## src/rtl/instr_feeder.sv

```systemverilog
// Instruction feeder / sequencer for the lab CPU.
// Buffers 16-bit instructions in a small FIFO and drives the CPU
// load/start/waiting handshake, counting completed instructions.
module instr_feeder #(
    parameter int unsigned DEPTH = 4
) (
    input  logic        clk,
    input  logic        rst,
    input  logic        push_valid,
    input  logic [15:0] push_instr,
    output logic        push_ready,
    input  logic        pause,
    output logic        cpu_load,
    output logic        cpu_start,
    output logic [15:0] cpu_instr,
    input  logic        cpu_waiting,
    output logic        done,
    output logic        busy,
    output logic [7:0]  issued_count
);

    localparam int unsigned AW = $clog2(DEPTH);
    localparam logic [AW:0] FULL_COUNT = (AW+1)'(DEPTH);

    typedef enum logic [2:0] {
        S_IDLE,
        S_LOAD,
        S_START,
        S_SETTLE,
        S_EXEC
    } state_t;

    state_t        state;
    logic [15:0]   mem [DEPTH];
    logic [AW-1:0] wr_ptr;
    logic [AW-1:0] rd_ptr;
    logic [AW:0]   count;
    logic          done_r;
    logic [7:0]    issued_r;
    logic          push_fire;
    logic          pop_fire;

    assign push_ready = (count < FULL_COUNT);
    assign push_fire  = push_valid & push_ready;
    assign pop_fire   = (state == S_LOAD);

    // FIFO storage: written on accepted pushes only, contents need no reset
    always_ff @(posedge clk) begin
        if (push_fire) begin
            mem[wr_ptr] <= push_instr;
        end
    end

    // FIFO pointers and occupancy; pop is the end of the S_LOAD cycle
    always_ff @(posedge clk or posedge rst) begin
        if (rst) begin
            wr_ptr <= '0;
            rd_ptr <= '0;
            count  <= '0;
        end else begin
            if (push_fire) begin
                wr_ptr <= wr_ptr + 1'b1;
            end
            if (pop_fire) begin
                rd_ptr <= rd_ptr + 1'b1;
            end
            case ({push_fire, pop_fire})
                2'b10:   count <= count + 1'b1;
                2'b01:   count <= count - 1'b1;
                default: count <= count;
            endcase
        end
    end

    // Sequencer: issue one instruction at a time, registered done pulse
    always_ff @(posedge clk or posedge rst) begin
        if (rst) begin
            state    <= S_IDLE;
            done_r   <= 1'b0;
            issued_r <= '0;
        end else begin
            done_r <= 1'b0;
            case (state)
                S_IDLE: begin
                    if ((count != '0) && cpu_waiting && !pause) begin
                        state <= S_LOAD;
                    end
                end
                S_LOAD:   state <= S_START;
                S_START:  state <= S_SETTLE;
                S_SETTLE: state <= S_EXEC;
                S_EXEC: begin
                    if (cpu_waiting) begin
                        done_r   <= 1'b1;
                        issued_r <= issued_r + 1'b1;
                        state    <= S_IDLE;
                    end
                end
                default: state <= S_IDLE;
            endcase
        end
    end

    // Output decodes of registered state and occupancy only
    always_comb begin
        cpu_load     = (state == S_LOAD);
        cpu_start    = (state == S_START);
        cpu_instr    = (state == S_LOAD) ? mem[rd_ptr] : '0;
        done         = done_r;
        busy         = (state != S_IDLE) || (count != '0);
        issued_count = issued_r;
    end

endmodule

```

## config.mk

```make
export PLATFORM = asap7
export DESIGN_NAME = instr_feeder
export DESIGN_NICKNAME = d
export VERILOG_FILES = /design/src/rtl/instr_feeder.sv
export SDC_FILE = /design/constraint.sdc
export NUM_CORES = 1
export LEC_CHECK = 0
export BUFFER_PORTS_ARGS = -buffer_cell BUFx2_ASAP7_75t_R
export CAP_MARGIN = 10
export CELL_PAD_IN_SITES_DETAIL_PLACEMENT = 0
export CELL_PAD_IN_SITES_GLOBAL_PLACEMENT = 1
export CORE_ASPECT_RATIO = 0.9
export CORE_MARGIN = 1.5
export CORE_UTILIZATION = 45
export CORNER = BC
export DETAILED_ROUTE_END_ITERATION = 8
export PLACE_DENSITY_LB_ADDON = 0.1
export SLEW_MARGIN = 20
export SYNTH_ARGS = -nofsm -noshare
export SYNTH_HDL_FRONTEND = slang
export SYNTH_SLANG_ARGS = --single-unit
```

## constraint.sdc

```tcl
# times in ps, capacitances in fF
create_clock -name clk -period 200 [get_ports clk]
set_input_delay 10 -clock clk [delete_from_list [all_inputs] [get_ports clk]]
set_output_delay 10 -clock clk [all_outputs]
set_load 0.5 [all_outputs]
```

Word level (Yosys, flattened, before mapping). Memories as Yosys holds them, arrays and structs flattened. Index checks and enable logic that the tools add are counted.

Eq/ne operators: 8. Add/subtract/negate cells: 5. Reduce and logical (&&, ||, !) cells: 10. Magnitude comparators: 1. Multiplexer cells: 9. Bitwise gates (word level): 1.

Operators by type and width (count): 2-to-1 mux 16 bit (1); one-hot mux 3 bit (5 select lines) (1); adder 8 x 1 -> 8 bit (second input constant) (1); equality test 3 x 2 -> 1 bit (second input constant) (2); 2-to-1 mux 3 bit (2); one-hot mux 3 bit (2 select lines) (1); nonzero test 3 bit (2); adder 2 x 1 -> 2 bit (second input constant) (2); 2-to-1 mux 1 bit (4); inequality test 2 bit (second input constant) (2); AND reduction 2 bit (2); adder 3 x 1 -> 3 bit (second input constant) (1); equality test 3 x 1 -> 1 bit (second input constant) (1); equality test 3 bit (second input constant) (1); zero test 3 bit (1); less-than comparator 3 bit (second input constant) (1); subtractor 3 x 1 -> 3 bit (second input constant) (1); equality test 2 x 1 -> 1 bit (second input constant) (1); equality test 2 bit (second input constant) (1); logical AND 1 bit (2); nonzero test 2 bit (1); AND 1 bit (1); zero test 1 bit (1); logical OR 1 bit (1).

RAM bits: 64. Input bits: 21. Output and inout port bits: 29. Memories: 1. Word-level logic and storage cells: 41. Register bits: 19.

Memories: mem (depth 4, width 16, rd ports 1, clocked after memory_dff 0, write ports 1, line 34) `logic [15:0] mem [DEPTH];`.

Depth between registers and ports, before layout. Gate-level depths: netlist of the first run.

Depth in word-level cells: 5. Depth in mapped cells: 7. Depth with buffers taken out: 5.

Least setup slack after synthesis of the first run. Ideal clock, no wire load.

Path type: register to register. Start point: reg issued_r[0] (netlist: issued_count[0]). End point: reg issued_r[7] (netlist: issued_count[7]). Data arrival time: 158.6 ps. Slack: 26.3 ps. Required time: 184.8 ps. Cell stages (with the launch flop): 5. Cells stage by stage: DFFASRHQNx1 -> OR2x2 -> OR5x2 -> OR5x1 -> XNOR2x1.

Cells in the longest elaborated chain, start to end: 1.

RTL lines: start: declaration (line 39) `logic [7:0] issued_r;`; start signal: assignment (line 95) `issued_r <= issued_r + 1'b1;`; adder 8 x 1 -> 8 bit (line 95).

Every way passes these cells. A chain may end at the register's enable or synchronous reset.

Worst setup path in the final report of the first run.
Start point: reg rd_ptr[1]. End point: out cpu_instr[14].

Cells in the longest elaborated chain, start to end: 2.

RTL lines: start: declaration (line 36) `logic [AW-1:0] rd_ptr;`; start signal: assignment (line 65) `rd_ptr <= rd_ptr + 1'b1;`; memory read (4 x 16 bit); 2-to-1 mux 16 bit (line 108) `cpu_instr = (state == S_LOAD) ? mem[rd_ptr] : '0;`; end: declaration (line 15) `output logic [15:0] cpu_instr,`.

Every way passes these cells.

==> metrics.md, run 1 <==
| Metric | Value |
|---|---|
| Critical Path Slowest Stage Cell | DFFASRHQNx1 |
| Clock latency on the worst-skew pair | 48 ps |
| Fill count | 646 |
| Status | finished, violations left |
| Diodes inserted | 0 |
| TritonCTS clock tree | built |
| CTS Sinks | 83 |
| Buf+Inv Stages, Crit Path | 2 |
| Die W | 14.8 µm |
| First-pass GRT wire length | 1.62 mm |
| I/O pins | 50 |
| Maximum buffer depth of the clock tree | 2 |
| Synth area leaders | DFFHQNx1 33%, DFFASRHQNx1 13%, NOR2x1 11% |
| Most common cell in the netlist | NOR2x1 |
| Fraction of layout cells with a size suffix above 1 | 39.8% |
| Final Max Slew Viols | 0 |
| Grt total ovfl | 0 |
| Clk root buf | BUFx4 |
| Core ar. | 120 µm² |
| Final Cycle Share | 105% |
| DRT Pass-1 Iters | 2 |
| Final Wtd Congestion | 0.507 |
| Compound-Gate Fraction of Synth Area | 20.9% |
| DP Wirelength | 652 µm |
| Max_cap viols | 0 |
| Post-Syn Instances | 427 |
| DR vias | 3871 |
| Critical Path Fanout Max | 24 |
| Startpoint Class | flop |
| Share of the synthesized area in the top cell type | 33.3% |
| Design area | 69.4 µm² |
| Wire length per cell | 1.57 µm |
| Number of nets in the layout | 581 |
| Reg2reg start | state[0] |
| Vias per cell | 6.04 |
| Total Routing Usage GR | 6.37% |
| Vias in the first global route | 3525 |
| Area share of fa/ha/maj cells after synthesis | 0% |
| P_leak | 40.6 nW |
| Simple-Gate Fraction of Synth Area | 20.7% |
| Synthesis warning total | 1 |
| CP max stage delay | 56 ps |
| Peak Freq | 4740 MHz |
| Setup TNS | -113 ps |
| Syn Std Cell Area | 56.1 µm² |
| Synth Flop Type | DFFHQNx1 |
| Port bufs | 49 |
| Power Total | 3.51 mW |
| DRT iter0 DRCs | 85 |
| Critical Path Source | rd_ptr[1] |
| Critical Path Sink Type | output pin |
| Crit path setup slack, layout | -11.0 ps |
| DRC violations left | 0 |
| WP data required | 190 ps |
| CP top delay family | flip-flops |
| Clock transition at path regs | 18 ps |
| Commonest cells post-synth | 68 x NOR2x1, 66 x AO21x1, 64 x DFFHQNx1 |
| Tmin final | 211 ps |
| Crit path DAT | 201 ps |
| Routed Wire Length | 1.01 mm |
| Combinational family with the most area after synthesis | compound AO/OA/AOI/OAI gates |
| CP Class | flop to output pin |
| Die ar. | 201 µm² |
| Die height | 13.6 µm |
| Syn Area/Cell | 0.131 µm² |
| Yosys reg bits | 83 |
| Fin. Hold Viols | 0 |
| Least-Margin Pin Slew | 125 ps |
| Cells along the critical path | BUFx6f, NAND2x1, OA211x2, OA21x2, BUFx3 |
| Violated checks | negative setup slack |
| Placement Setup Slack | 16.7 ps |
| Antenna viol nets, final | 0 |
| PwrDens | 50500 nW/µm² |
| Area leader, netlist | DFFHQNx1 |
| Row cnt | 38 |
| Hold crit path type | primary input to asynchronous set/reset pin |
| Final Skew | 2.89 ps |
| H-tree level count | 3 |
| Slew headroom | 61.0% |
| XOR/XNOR Fraction of Synth Area | 3.79% |
| Post-synthesis cell type count | 33 |
| Area Overhead vs Synth | 23.7% |
| Final setup violation count | 16 |
| Post-DP Area | 62.0 µm² |
| Sequential element share of the synthesized area | 46.1% |
| Unrepaired setup endpoints after global routing | true |
| Largest net degree at the start of global routing | 34 |
| Cts bufs inserted | 9 |
| Initial core utilization | 46.7% |
| Fraction of registers with async set/reset | 22.9% |
| VDD IR-drop max | 10.5 mV |
area by class of cell:
| cell class | count | area [µm²] | area share (%) |
|---|---|---|---|
| Clock buffer | 16 | 1.76 | 2.54 |
| Inverter | 55 | 2.49 | 3.59 |
| Multi-Input combinational cell | 260 | 25.5 | 36.7 |
| Sequential cell | 83 | 25.9 | 37.3 |
| Tap cell | 76 | 2.22 | 3.19 |
| Tie cell | 19 | 0.831 | 1.20 |
| Timing Repair Buffer | 132 | 10.8 | 15.5 |
repair_timing:
| action | in CTS | in global routing |
|---|---|---|
| resized for setup | 17 | 7 |
| setup buffers | 9 | 3 |
| endpoints found under the setup margin | 17 | 18 |
| hold buffers | 47 | 10 |
| endpoints found under the hold margin | 88 | 28 |
| pin swaps | 3 | 1 |
per-layer routing:
layer  vias to the layer above  global-route usage, %  routed length, µm
M1                        1626                      -                  -
M2                        2064                   14.5                437
M3                         142                   12.2                475
M4                          39                   2.88                 65
M5                           0                   1.72                 27
M6                           0                      0                  0
M7                           -                      0                  0
registers in the layout (all words and copies together) (netlist names):
| name | flops |
|---|---|
| count | 3 |
| issued_count | 8 |
| wr_ptr | 2 |
| done | 1 |
| rd_ptr | 2 |
| state | 3 |
| mem | 64 |
final timing paths:
kind                       cells past startpoint  slack (ps)              end
setup / recovery                               5         -11    cpu_instr[14]
hold / removal                                 3           2  issued_count[3]
setup reg to reg                               5          16  issued_count[7]
hold reg to reg                                2          42  issued_count[7]
max in group asynchronous                      3         176        wr_ptr[1]
min in group clk                               4           2        mem[3][2]
kinds of logic after synthesis:
family | after synthesis
simple gates | 128
compound gates | 119
flops | 83
buf+inv | 83
xor+xnor | 13
other cells | 1
where the power goes:
group	total, mW	switching [mW]	leakage, nW	internal [mW]
sequential	1.47	0.271	11.5	1.19
combinational	1.63	0.645	27.8	0.986
clock	0.409	0.208	1.35	0.201
worst min-delay path, cell delays in order:
cell	delay, ps
BUFx2	10
BUFx2	12
INVx1	46
layout by cell type (no fill, tap or decap), types with 2 or more instances in the layout:
cell type / instances
AND2x2: 4
AND3x1: 2
AND4x1: 4
AND4x2: 2
AO21x1: 66
BUFx2: 98
BUFx3: 25
BUFx4: 9
BUFx4f: 5
BUFx6f: 10
DFFASRHQNx1: 19
DFFHQNx1: 64
INVx1: 51
INVx2: 3
NAND2x1: 36
NOR2x1: 68
OA211x2: 32
OA21x2: 17
OAI21x1: 2
OR3x2: 2
OR3x4: 2
TIEHIx1: 19
XNOR2x1: 3
XNOR2x2: 9
per-stage QoR:
stage          util [%]  hold WS [ps]  cells
3_3_place_gp       51.5          28.6    556
3_5_place_dp       51.5          28.5    556
6_report           57.7          2.01    641
5_1_grt            57.7         0.142    641
2_1_floorplan         -          12.5    445
4_1_cts            56.8         0.138    628
No activity file was read; power rests on OpenSTA's default activity.
==> run 2, diff against run 1 <==
- CELL_PAD_IN_SITES_DETAIL_PLACEMENT: 0 -> not set
- CELL_PAD_IN_SITES_GLOBAL_PLACEMENT: 1 -> not set
- PLACE_DENSITY: not set -> 0.66
- PLACE_DENSITY_LB_ADDON: 0.1 -> not set
==> run 2 against run 1 <==
Die area stayed put. Design area is 0.48% higher. Fmax is 3.3% higher. Critical path type unchanged. Combinational power is 6% higher. Largest power group unchanged. Via count is 0.46% higher. The run ends with negative hold slack, negative setup slack unresolved. Sequential share of layout area is 0.18 points lower. Critical path depth is 1 higher.
==> metrics.md, run 2 (synthesis results as in run 1) <==
| Metric | Value |
|---|---|
| Status | finished, violations left |
| Violated checks | negative hold slack, negative setup slack |
| Largest register FFs | 64 (unchanged) |
| Area Overhead vs Synth | 24.3% |
| DRT Pass-1 Iters | 4 (+2) |
| Final Skew | 2.51 ps (-0.382 ps) |
| CP Class | flop to output pin |
| Max_cap viols | 0 (unchanged) |
| R2R Setup Slk | 17 ps (about the same) |
| Final setup violation count | 16 (unchanged) |
| Diodes inserted | 0 (unchanged) |
| Peak Freq | 4900 MHz (+3.3%) |
| Crit path DAT | 194 ps (-7 ps) |
| Buf+Inv Stages, Crit Path | 3 (+1) |
| Die ar. | 201 µm² (unchanged) |
| Tmin final | 204 ps (-6.78 ps) |
| Fill count | 662 (+2.5%) |
| First-pass GRT wire length | 1.62 mm (-0.19%) |
| Final Cycle Share | 102% (-3.4 points) |
| Critical Path Sink Type | output pin |
| I/O pins | 50 (unchanged) |
| Largest register by flop count | mem |
| Routed Wire Length | 1.06 mm (+5.0%) |
| Vias in the first global route | 3634 (+3.1%) |
| Vias per cell | 6.10 (+0.94%) |
| Crit path setup slack, layout | -4.19 ps (+6.78 ps) |
| VDD IR-drop max | 10.3 mV (-2.1%) |
| Largest net degree at the start of global routing | 34 (unchanged) |
| CTS Sinks | 83 (unchanged) |
| PwrDens | 51400 nW/µm² (+1.7%) |
| Die height | 13.6 µm (unchanged) |
| Clk root buf | BUFx4 |
| Grt total ovfl | 0 (unchanged) |
| Startpoint Class | flop |
| CP max stage delay | 45 ps (-12 ps) |
| Post-DP Area | 61.9 µm² (-0.14%) |
| Port bufs | 49 (unchanged) |
| Setup TNS | -47.6 ps (+65.8 ps) |
| Row cnt | 38 (unchanged) |
| Hold crit path type | primary input to asynchronous set/reset pin |
| Fin. Hold Viols | 1 (+1) |
| Reg2reg start | issued_count[0] |
| Critical Path Slowest Stage Cell | DFFASRHQNx1 |
| Die W | 14.8 µm (unchanged) |
| CP top delay family | buffers and inverters |
| Initial core utilization | 46.7% (unchanged) |
| Fraction of layout cells with a size suffix above 1 | 39.7% (-0.14 points) |
| Final Wtd Congestion | 0.509 (+0.30%) |
| TritonCTS clock tree | built |
| DP Wirelength | 648 µm (-0.55%) |
| Critical Path Fanout Max | 8 (-67%) |
| H-tree level count | 3 (unchanged) |
| Placed cell count | 555 (-0.18%) |
| Design area | 69.8 µm² (+0.48%) |
| Most frequent cells in the layout | 89 x BUFx2, 68 x NOR2x1, 66 x AO21x1 |
| Clock transition at path regs | 18 ps (about the same) |
| DR vias | 3889 (+0.46%) |
| Hold Slack | -0.218 ps (-2.23 ps) |
| P_leak | 41.0 nW (+1.0%) |
| Cells along the critical path | BUFx3, BUFx6f, NAND2x1, OA211x2, OA21x2, BUFx2 |
| Fin cells | 638 (-0.47%) |
| Number of nets in the layout | 579 (-0.34%) |
| Total Routing Usage GR | 6.26% (-0.11 points) |
| Unrepaired setup endpoints after global routing | true |
| Wire length per cell | 1.66 µm (+5.5%) |
| Final Max Slew Viols | 0 (unchanged) |
| Power Total | 3.58 mW (+2.2%) |
| Reg-to-Reg End | issued_count[7] |
| Antenna viol nets, final | 0 (unchanged) |
| Maximum buffer depth of the clock tree | 2 (unchanged) |
| Placement Setup Slack | 21.0 ps (+4.34 ps) |
| Most common cell after layout, fill and taps aside | BUFx2 |
| DRT iter0 DRCs | 88 (+3.5%) |
| Clock latency on the worst-skew pair | 48 ps (about the same) |
| Slew headroom | 61.9% (+0.90 points) |
| Worst Reg2Reg Path Length in Cells | 4 (-1) |
| Core ar. | 120 µm² (unchanged) |
| Cts bufs inserted | 9 (unchanged) |
| DRC violations left | 0 (unchanged) |
| WP data required | 190 ps (about the same) |
| Least-Margin Pin Slew | 122 ps (-2.88 ps) |
## run 2: cell count changes in the layout (fill, tap and decap cells not counted)
cell	change
BUFx6f	+1
BUFx4f	-1
INVx2	-2
BUFx2	-9
BUFx3	+3
BUFx12f	+2
NAND2x1	-2
INVx4	-1
NAND2x2	+2
INVx3	+3
INVx1	+1
## run 2: routing by layer
layer	vias to the layer above	GRT usage [%]	routed length [µm]
M2	2060	13.7	428
M6	0	0	0
M3	161	12.3	512
M1	1623	-	-
M5	0	1.81	38
M4	45	2.74	77
M7	-	0	0
## run 2: worst max-delay path by stage
stage,start,endpoint,slack [ps],depth (start not counted)
6_report,rd_ptr[0],cpu_instr[13],-4,6
2_1_floorplan,issued_count[0],issued_count[7],26,4
5_1_grt,rd_ptr[0],cpu_instr[13],-11,6
3_3_place_gp,issued_count[0],issued_count[7],24,4
4_1_cts,rd_ptr[0],cpu_instr[10],-1,5
3_5_place_dp,issued_count[0],issued_count[7],21,4
## run 2: power breakdown
part | leakage, nW | internal [mW] | switching (mW)
sequential | 11.5 | 1.19 | 0.267
combinational | 28.3 | 1.04 | 0.687
clock | 1.27 | 0.186 | 0.207
## run 2: area by class of cell
type | count | area, µm² | area share [%]
clock inverters | 1 | 0.0729 | 0.104
repair buffers | 130 | 11.1 | 15.9
well taps | 76 | 2.22 | 3.18
inverters | 55 | 2.48 | 3.55
multi-input cells | 260 | 25.6 | 36.7
clock buffers | 14 | 1.57 | 2.26
flip-flops and latches | 83 | 25.9 | 37.1
tie cells | 19 | 0.831 | 1.19
## run 2: what timing repair did
item	4_1_cts	5_1_grt
setup buffers	11	5
hold buffers	40	7
pin swaps	1	6
hold endpoints to repair	89	10
setup endpoints to repair	17	17
cloned	0	5
gates resized for setup	8	20
## run 2: per-stage QoR
step | util [%] | hold WS [ps]
final | 58.0 | -0.218
after detailed placement | 51.5 | 29.4
after CTS | 56.4 | 0.346
after global routing | 58.0 | 0.0606
after global placement | 51.5 | 28.9
after floorplan | - | 12.5
## run 2: worst register-to-register path: cells and delay by family (launching register included)
kind	cells	stage delay [ps]
DFF	1	53
xor gates and xnor gates	1	10
and+or+nand+nor	3	106
==> run 3, diff against run 2 <==
- ABC_AREA: not set -> 1
- CORE_UTILIZATION: 45 -> 55
- PLACE_DENSITY: 0.66 -> 0.77
==> run 3 against run 2 <==
Core utilization increased by 9.5 points. Critical path depth decreased by 1. Count of clock-buffer cells in the layout decreased by 1. Largest cell class is now multi-input gates. The run still ends with negative hold slack, negative setup slack unresolved. First-iteration DRC count decreased by 49%.
==> metrics.md, run 3 <==
| Metric | Value |
|---|---|
| Tmin final | 202 ps (-2.46 ps) |
| Die W | 13.8 µm (-6.6%) |
| Final Skew | 2.69 ps (+0.186 ps) |
| Critical Path Sink Type | output pin |
| Syn Std Cell Area | 57.7 µm² (+2.9%) |
| Core ar. | 102 µm² (-16%) |
| Design area | 68.6 µm² (-1.7%) |
| Worst Reg2Reg Path Length in Cells | 6 (+2) |
| Crit path setup slack, layout | -1.73 ps (+2.46 ps) |
| DRT Pass-1 Iters | 2 (-2) |
| CTS Sinks | 83 (unchanged) |
| Hold Slack | -0.397 ps (-0.179 ps) |
| Die ar. | 176 µm² (-13%) |
| First-pass GRT wire length | 1.72 mm (+6.1%) |
| Post-DP Area | 62.5 µm² (+1.0%) |
| Largest register by flop count | mem |
| Die height | 12.7 µm (-6.4%) |
| Share of the synthesized area in the top cell type | 32.3% (-0.93 points) |
| CP Class | flop to output pin |
| Synth Flop Type | DFFHQNx1 |
| Diodes inserted | 0 (unchanged) |
| M4 WL | 98 µm (+27%) |
| DRT iter0 DRCs | 45 (-49%) |
| Slew headroom | 62.6% (+0.75 points) |
| Yosys reg bits | 83 (unchanged) |
| M2 WL | 401 µm (-6.3%) |
| Clk root buf | BUFx4 |
| Critical Path Fanout Max | 32 (+24) |
| Unrepaired setup endpoints after global routing | true |
| Fraction of registers with async set/reset | 22.9% (unchanged) |
| Max_cap viols | 0 (unchanged) |
| Final Max Slew Viols | 0 (unchanged) |
| Number of nets in the layout | 538 (-7.1%) |
| Status | finished, violations left |
| Synth area leaders | DFFHQNx1 32%, DFFASRHQNx1 12%, OA21x2 11% |
| PwrDens | 52300 nW/µm² (+1.8%) |
| Clock transition at path regs | 19 ps (about the same) |
| Row cnt | 35 (-7.9%) |
| Largest register FFs | 64 (unchanged) |
| R2R Setup Slk | 18 ps (about the same) |
| Area leader, netlist | DFFHQNx1 |
| Crit path DAT | 192 ps (-2 ps) |
| Peak Freq | 4960 MHz (+1.2%) |
| Final Wtd Congestion | 0.531 (+4.3%) |
| Post-synthesis cell type count | 32 (-3.0%) |
| Synthesis warning total | 1 (unchanged) |
| P_leak | 40.0 nW (-2.5%) |
| Least-Margin Pin Slew | 120 ps (-2.39 ps) |
| Violated checks | negative hold slack, negative setup slack |
| Vias in the first global route | 3656 (+0.61%) |
| WP data required | 190 ps (about the same) |
| I/O pins | 50 (unchanged) |
| H-tree level count | 3 (unchanged) |
| DR vias | 3913 (+0.62%) |
| Largest net degree at the start of global routing | 33 (-2.9%) |
| Hold crit path type | primary input to asynchronous set/reset pin |
| Most common cell after layout, fill and taps aside | BUFx2 |
| DRC violations left | 0 (unchanged) |
| Wire length per cell | 1.73 µm (+4.8%) |
| Vias per cell | 6.61 (+8.4%) |
| Power Total | 3.59 mW (about the same) |
| Clock latency on the worst-skew pair | 48 ps (about the same) |
| WL M3 | 496 µm (-3.1%) |
| Total Routing Usage GR | 7.37% (+1.1 points) |
| Area Overhead vs Synth | 18.8% |
| Port bufs | 49 (unchanged) |
| Syn Area/Cell | 0.141 µm² (+7.2%) |
| VDD IR-drop max | 21.4 mV (+110%) |
| Most common cell in the netlist | NAND2x1 |
| Grt total ovfl | 0 (unchanged) |
| Maximum buffer depth of the clock tree | 2 (unchanged) |
| Startpoint Class | flop |
| Reg2reg start | state[1] |
| Final setup violation count | 4 (-12) |
| Fin. Hold Viols | 5 (+4) |
| Cts bufs inserted | 9 (unchanged) |
| Fraction of layout cells with a size suffix above 1 | 43.1% (+3.4 points) |
| Sequential element share of the synthesized area | 44.8% (-1.3 points) |
| Fill count | 555 (-16%) |
| Final Cycle Share | 101% (-1.2 points) |
| DP Wirelength | 648 µm (about the same) |
| Post-Syn Instances | 410 (-4.0%) |
| Initial core utilization | 56.9% (+10 points) |
| TritonCTS clock tree | built |
| Antenna viol nets, final | 0 (unchanged) |
| Commonest cells post-synth | 73 x NAND2x1, 64 x DFFHQNx1, 64 x OA21x2 |
| Routed Wire Length | 1.03 mm (-2.7%) |
| Most frequent cells in the layout | 80 x BUFx2, 73 x NAND2x1, 64 x OA21x2, 64 x DFFHQNx1, 63 x AO21x1 |
| Reg-to-Reg End | issued_count[5] |
[run 3: metrics by stage]
step	utilization (%)	setup TNS, ps	setup slack [ps]	cells
2_1_floorplan	-	0	39.9	428
3_3_place_gp	61.6	0	26.1	532
6_report	67.5	-4.62	-1.73	592
5_1_grt	67.5	-105	-9.34	592
3_5_place_dp	61.6	0	25.1	532
4_1_cts	67.2	-4.48	-2.15	590
[run 3: worst max-delay path: stages (launching register included)]
cell,delay [ps]
DFFASRHQNx1,50
BUFx10,28
AND2x2,20
AO21x1,17
OAI22x1,11
BUFx2,15
[run 3: routing by layer]
metal | part of all wire [%] | vias up | track usage (%)
M7 | 0 | - | 0
M6 | 0 | 0 | 0
M5 | 3.1 | 0 | 1.74
M4 | 9.5 | 38 | 2.88
M3 | 48 | 188 | 14.3
M2 | 39 | 2138 | 17.1
M1 | - | 1549 | -
[run 3: worst max path at each step]
| stage | startpoint | to |
|---|---|---|
| final | rd_ptr[1] | cpu_instr[15] |
| after global placement | state[1] | issued_count[5] |
| after CTS | rd_ptr[1] | cpu_instr[3] |
| after floorplan | state[1] | issued_count[4] |
| after global routing | rd_ptr[1] | cpu_instr[3] |
| after detailed placement | state[1] | issued_count[5] |
[run 3: area by class of cell]
type                            instances  area, µm²  share of cell area (%)
Clock buffer                           13       2.14                    3.13
Tie cell                               19      0.831                    1.21
Multi-Input combinational cell        276       27.8                    40.5
Sequential cell                        83       25.9                    37.7
Clock inverter                          3      0.248                   0.361
Tap cell                               70       2.04                    2.98
Timing Repair Buffer                  103       8.43                    12.3
Inverter                               25       1.22                    1.79
[run 3: cell families (layout without fill, tap and decap cells)]
logic type      Yosys count  count (layout)  synth area share (%)
compound gates          151             151                  26.4
xor+xnor                 13              13                  3.66
buf+inv                  50             144                  6.99
flops                    83              83                  44.8
other cells               1              19                0.0758
simple gates            112             112                  18.1
[run 3: what timing repair did]
item                       CTS  global route
setup endpoints to repair   16            17
pin swaps                    0             4
gates cloned                 2             0
hold buffers                36             1
hold endpoints to repair    88             1
resized for setup           11             9
setup buffers                4             1
[run 3: power by group]
| part | leakage [nW] | switching, mW | internal [mW] | total, mW |
|---|---|---|---|---|
| Combinational | 26.6 | 0.716 | 0.955 | 1.67 |
| Clock | 2.09 | 0.227 | 0.295 | 0.522 |
| Sequential | 11.3 | 0.235 | 1.16 | 1.39 |
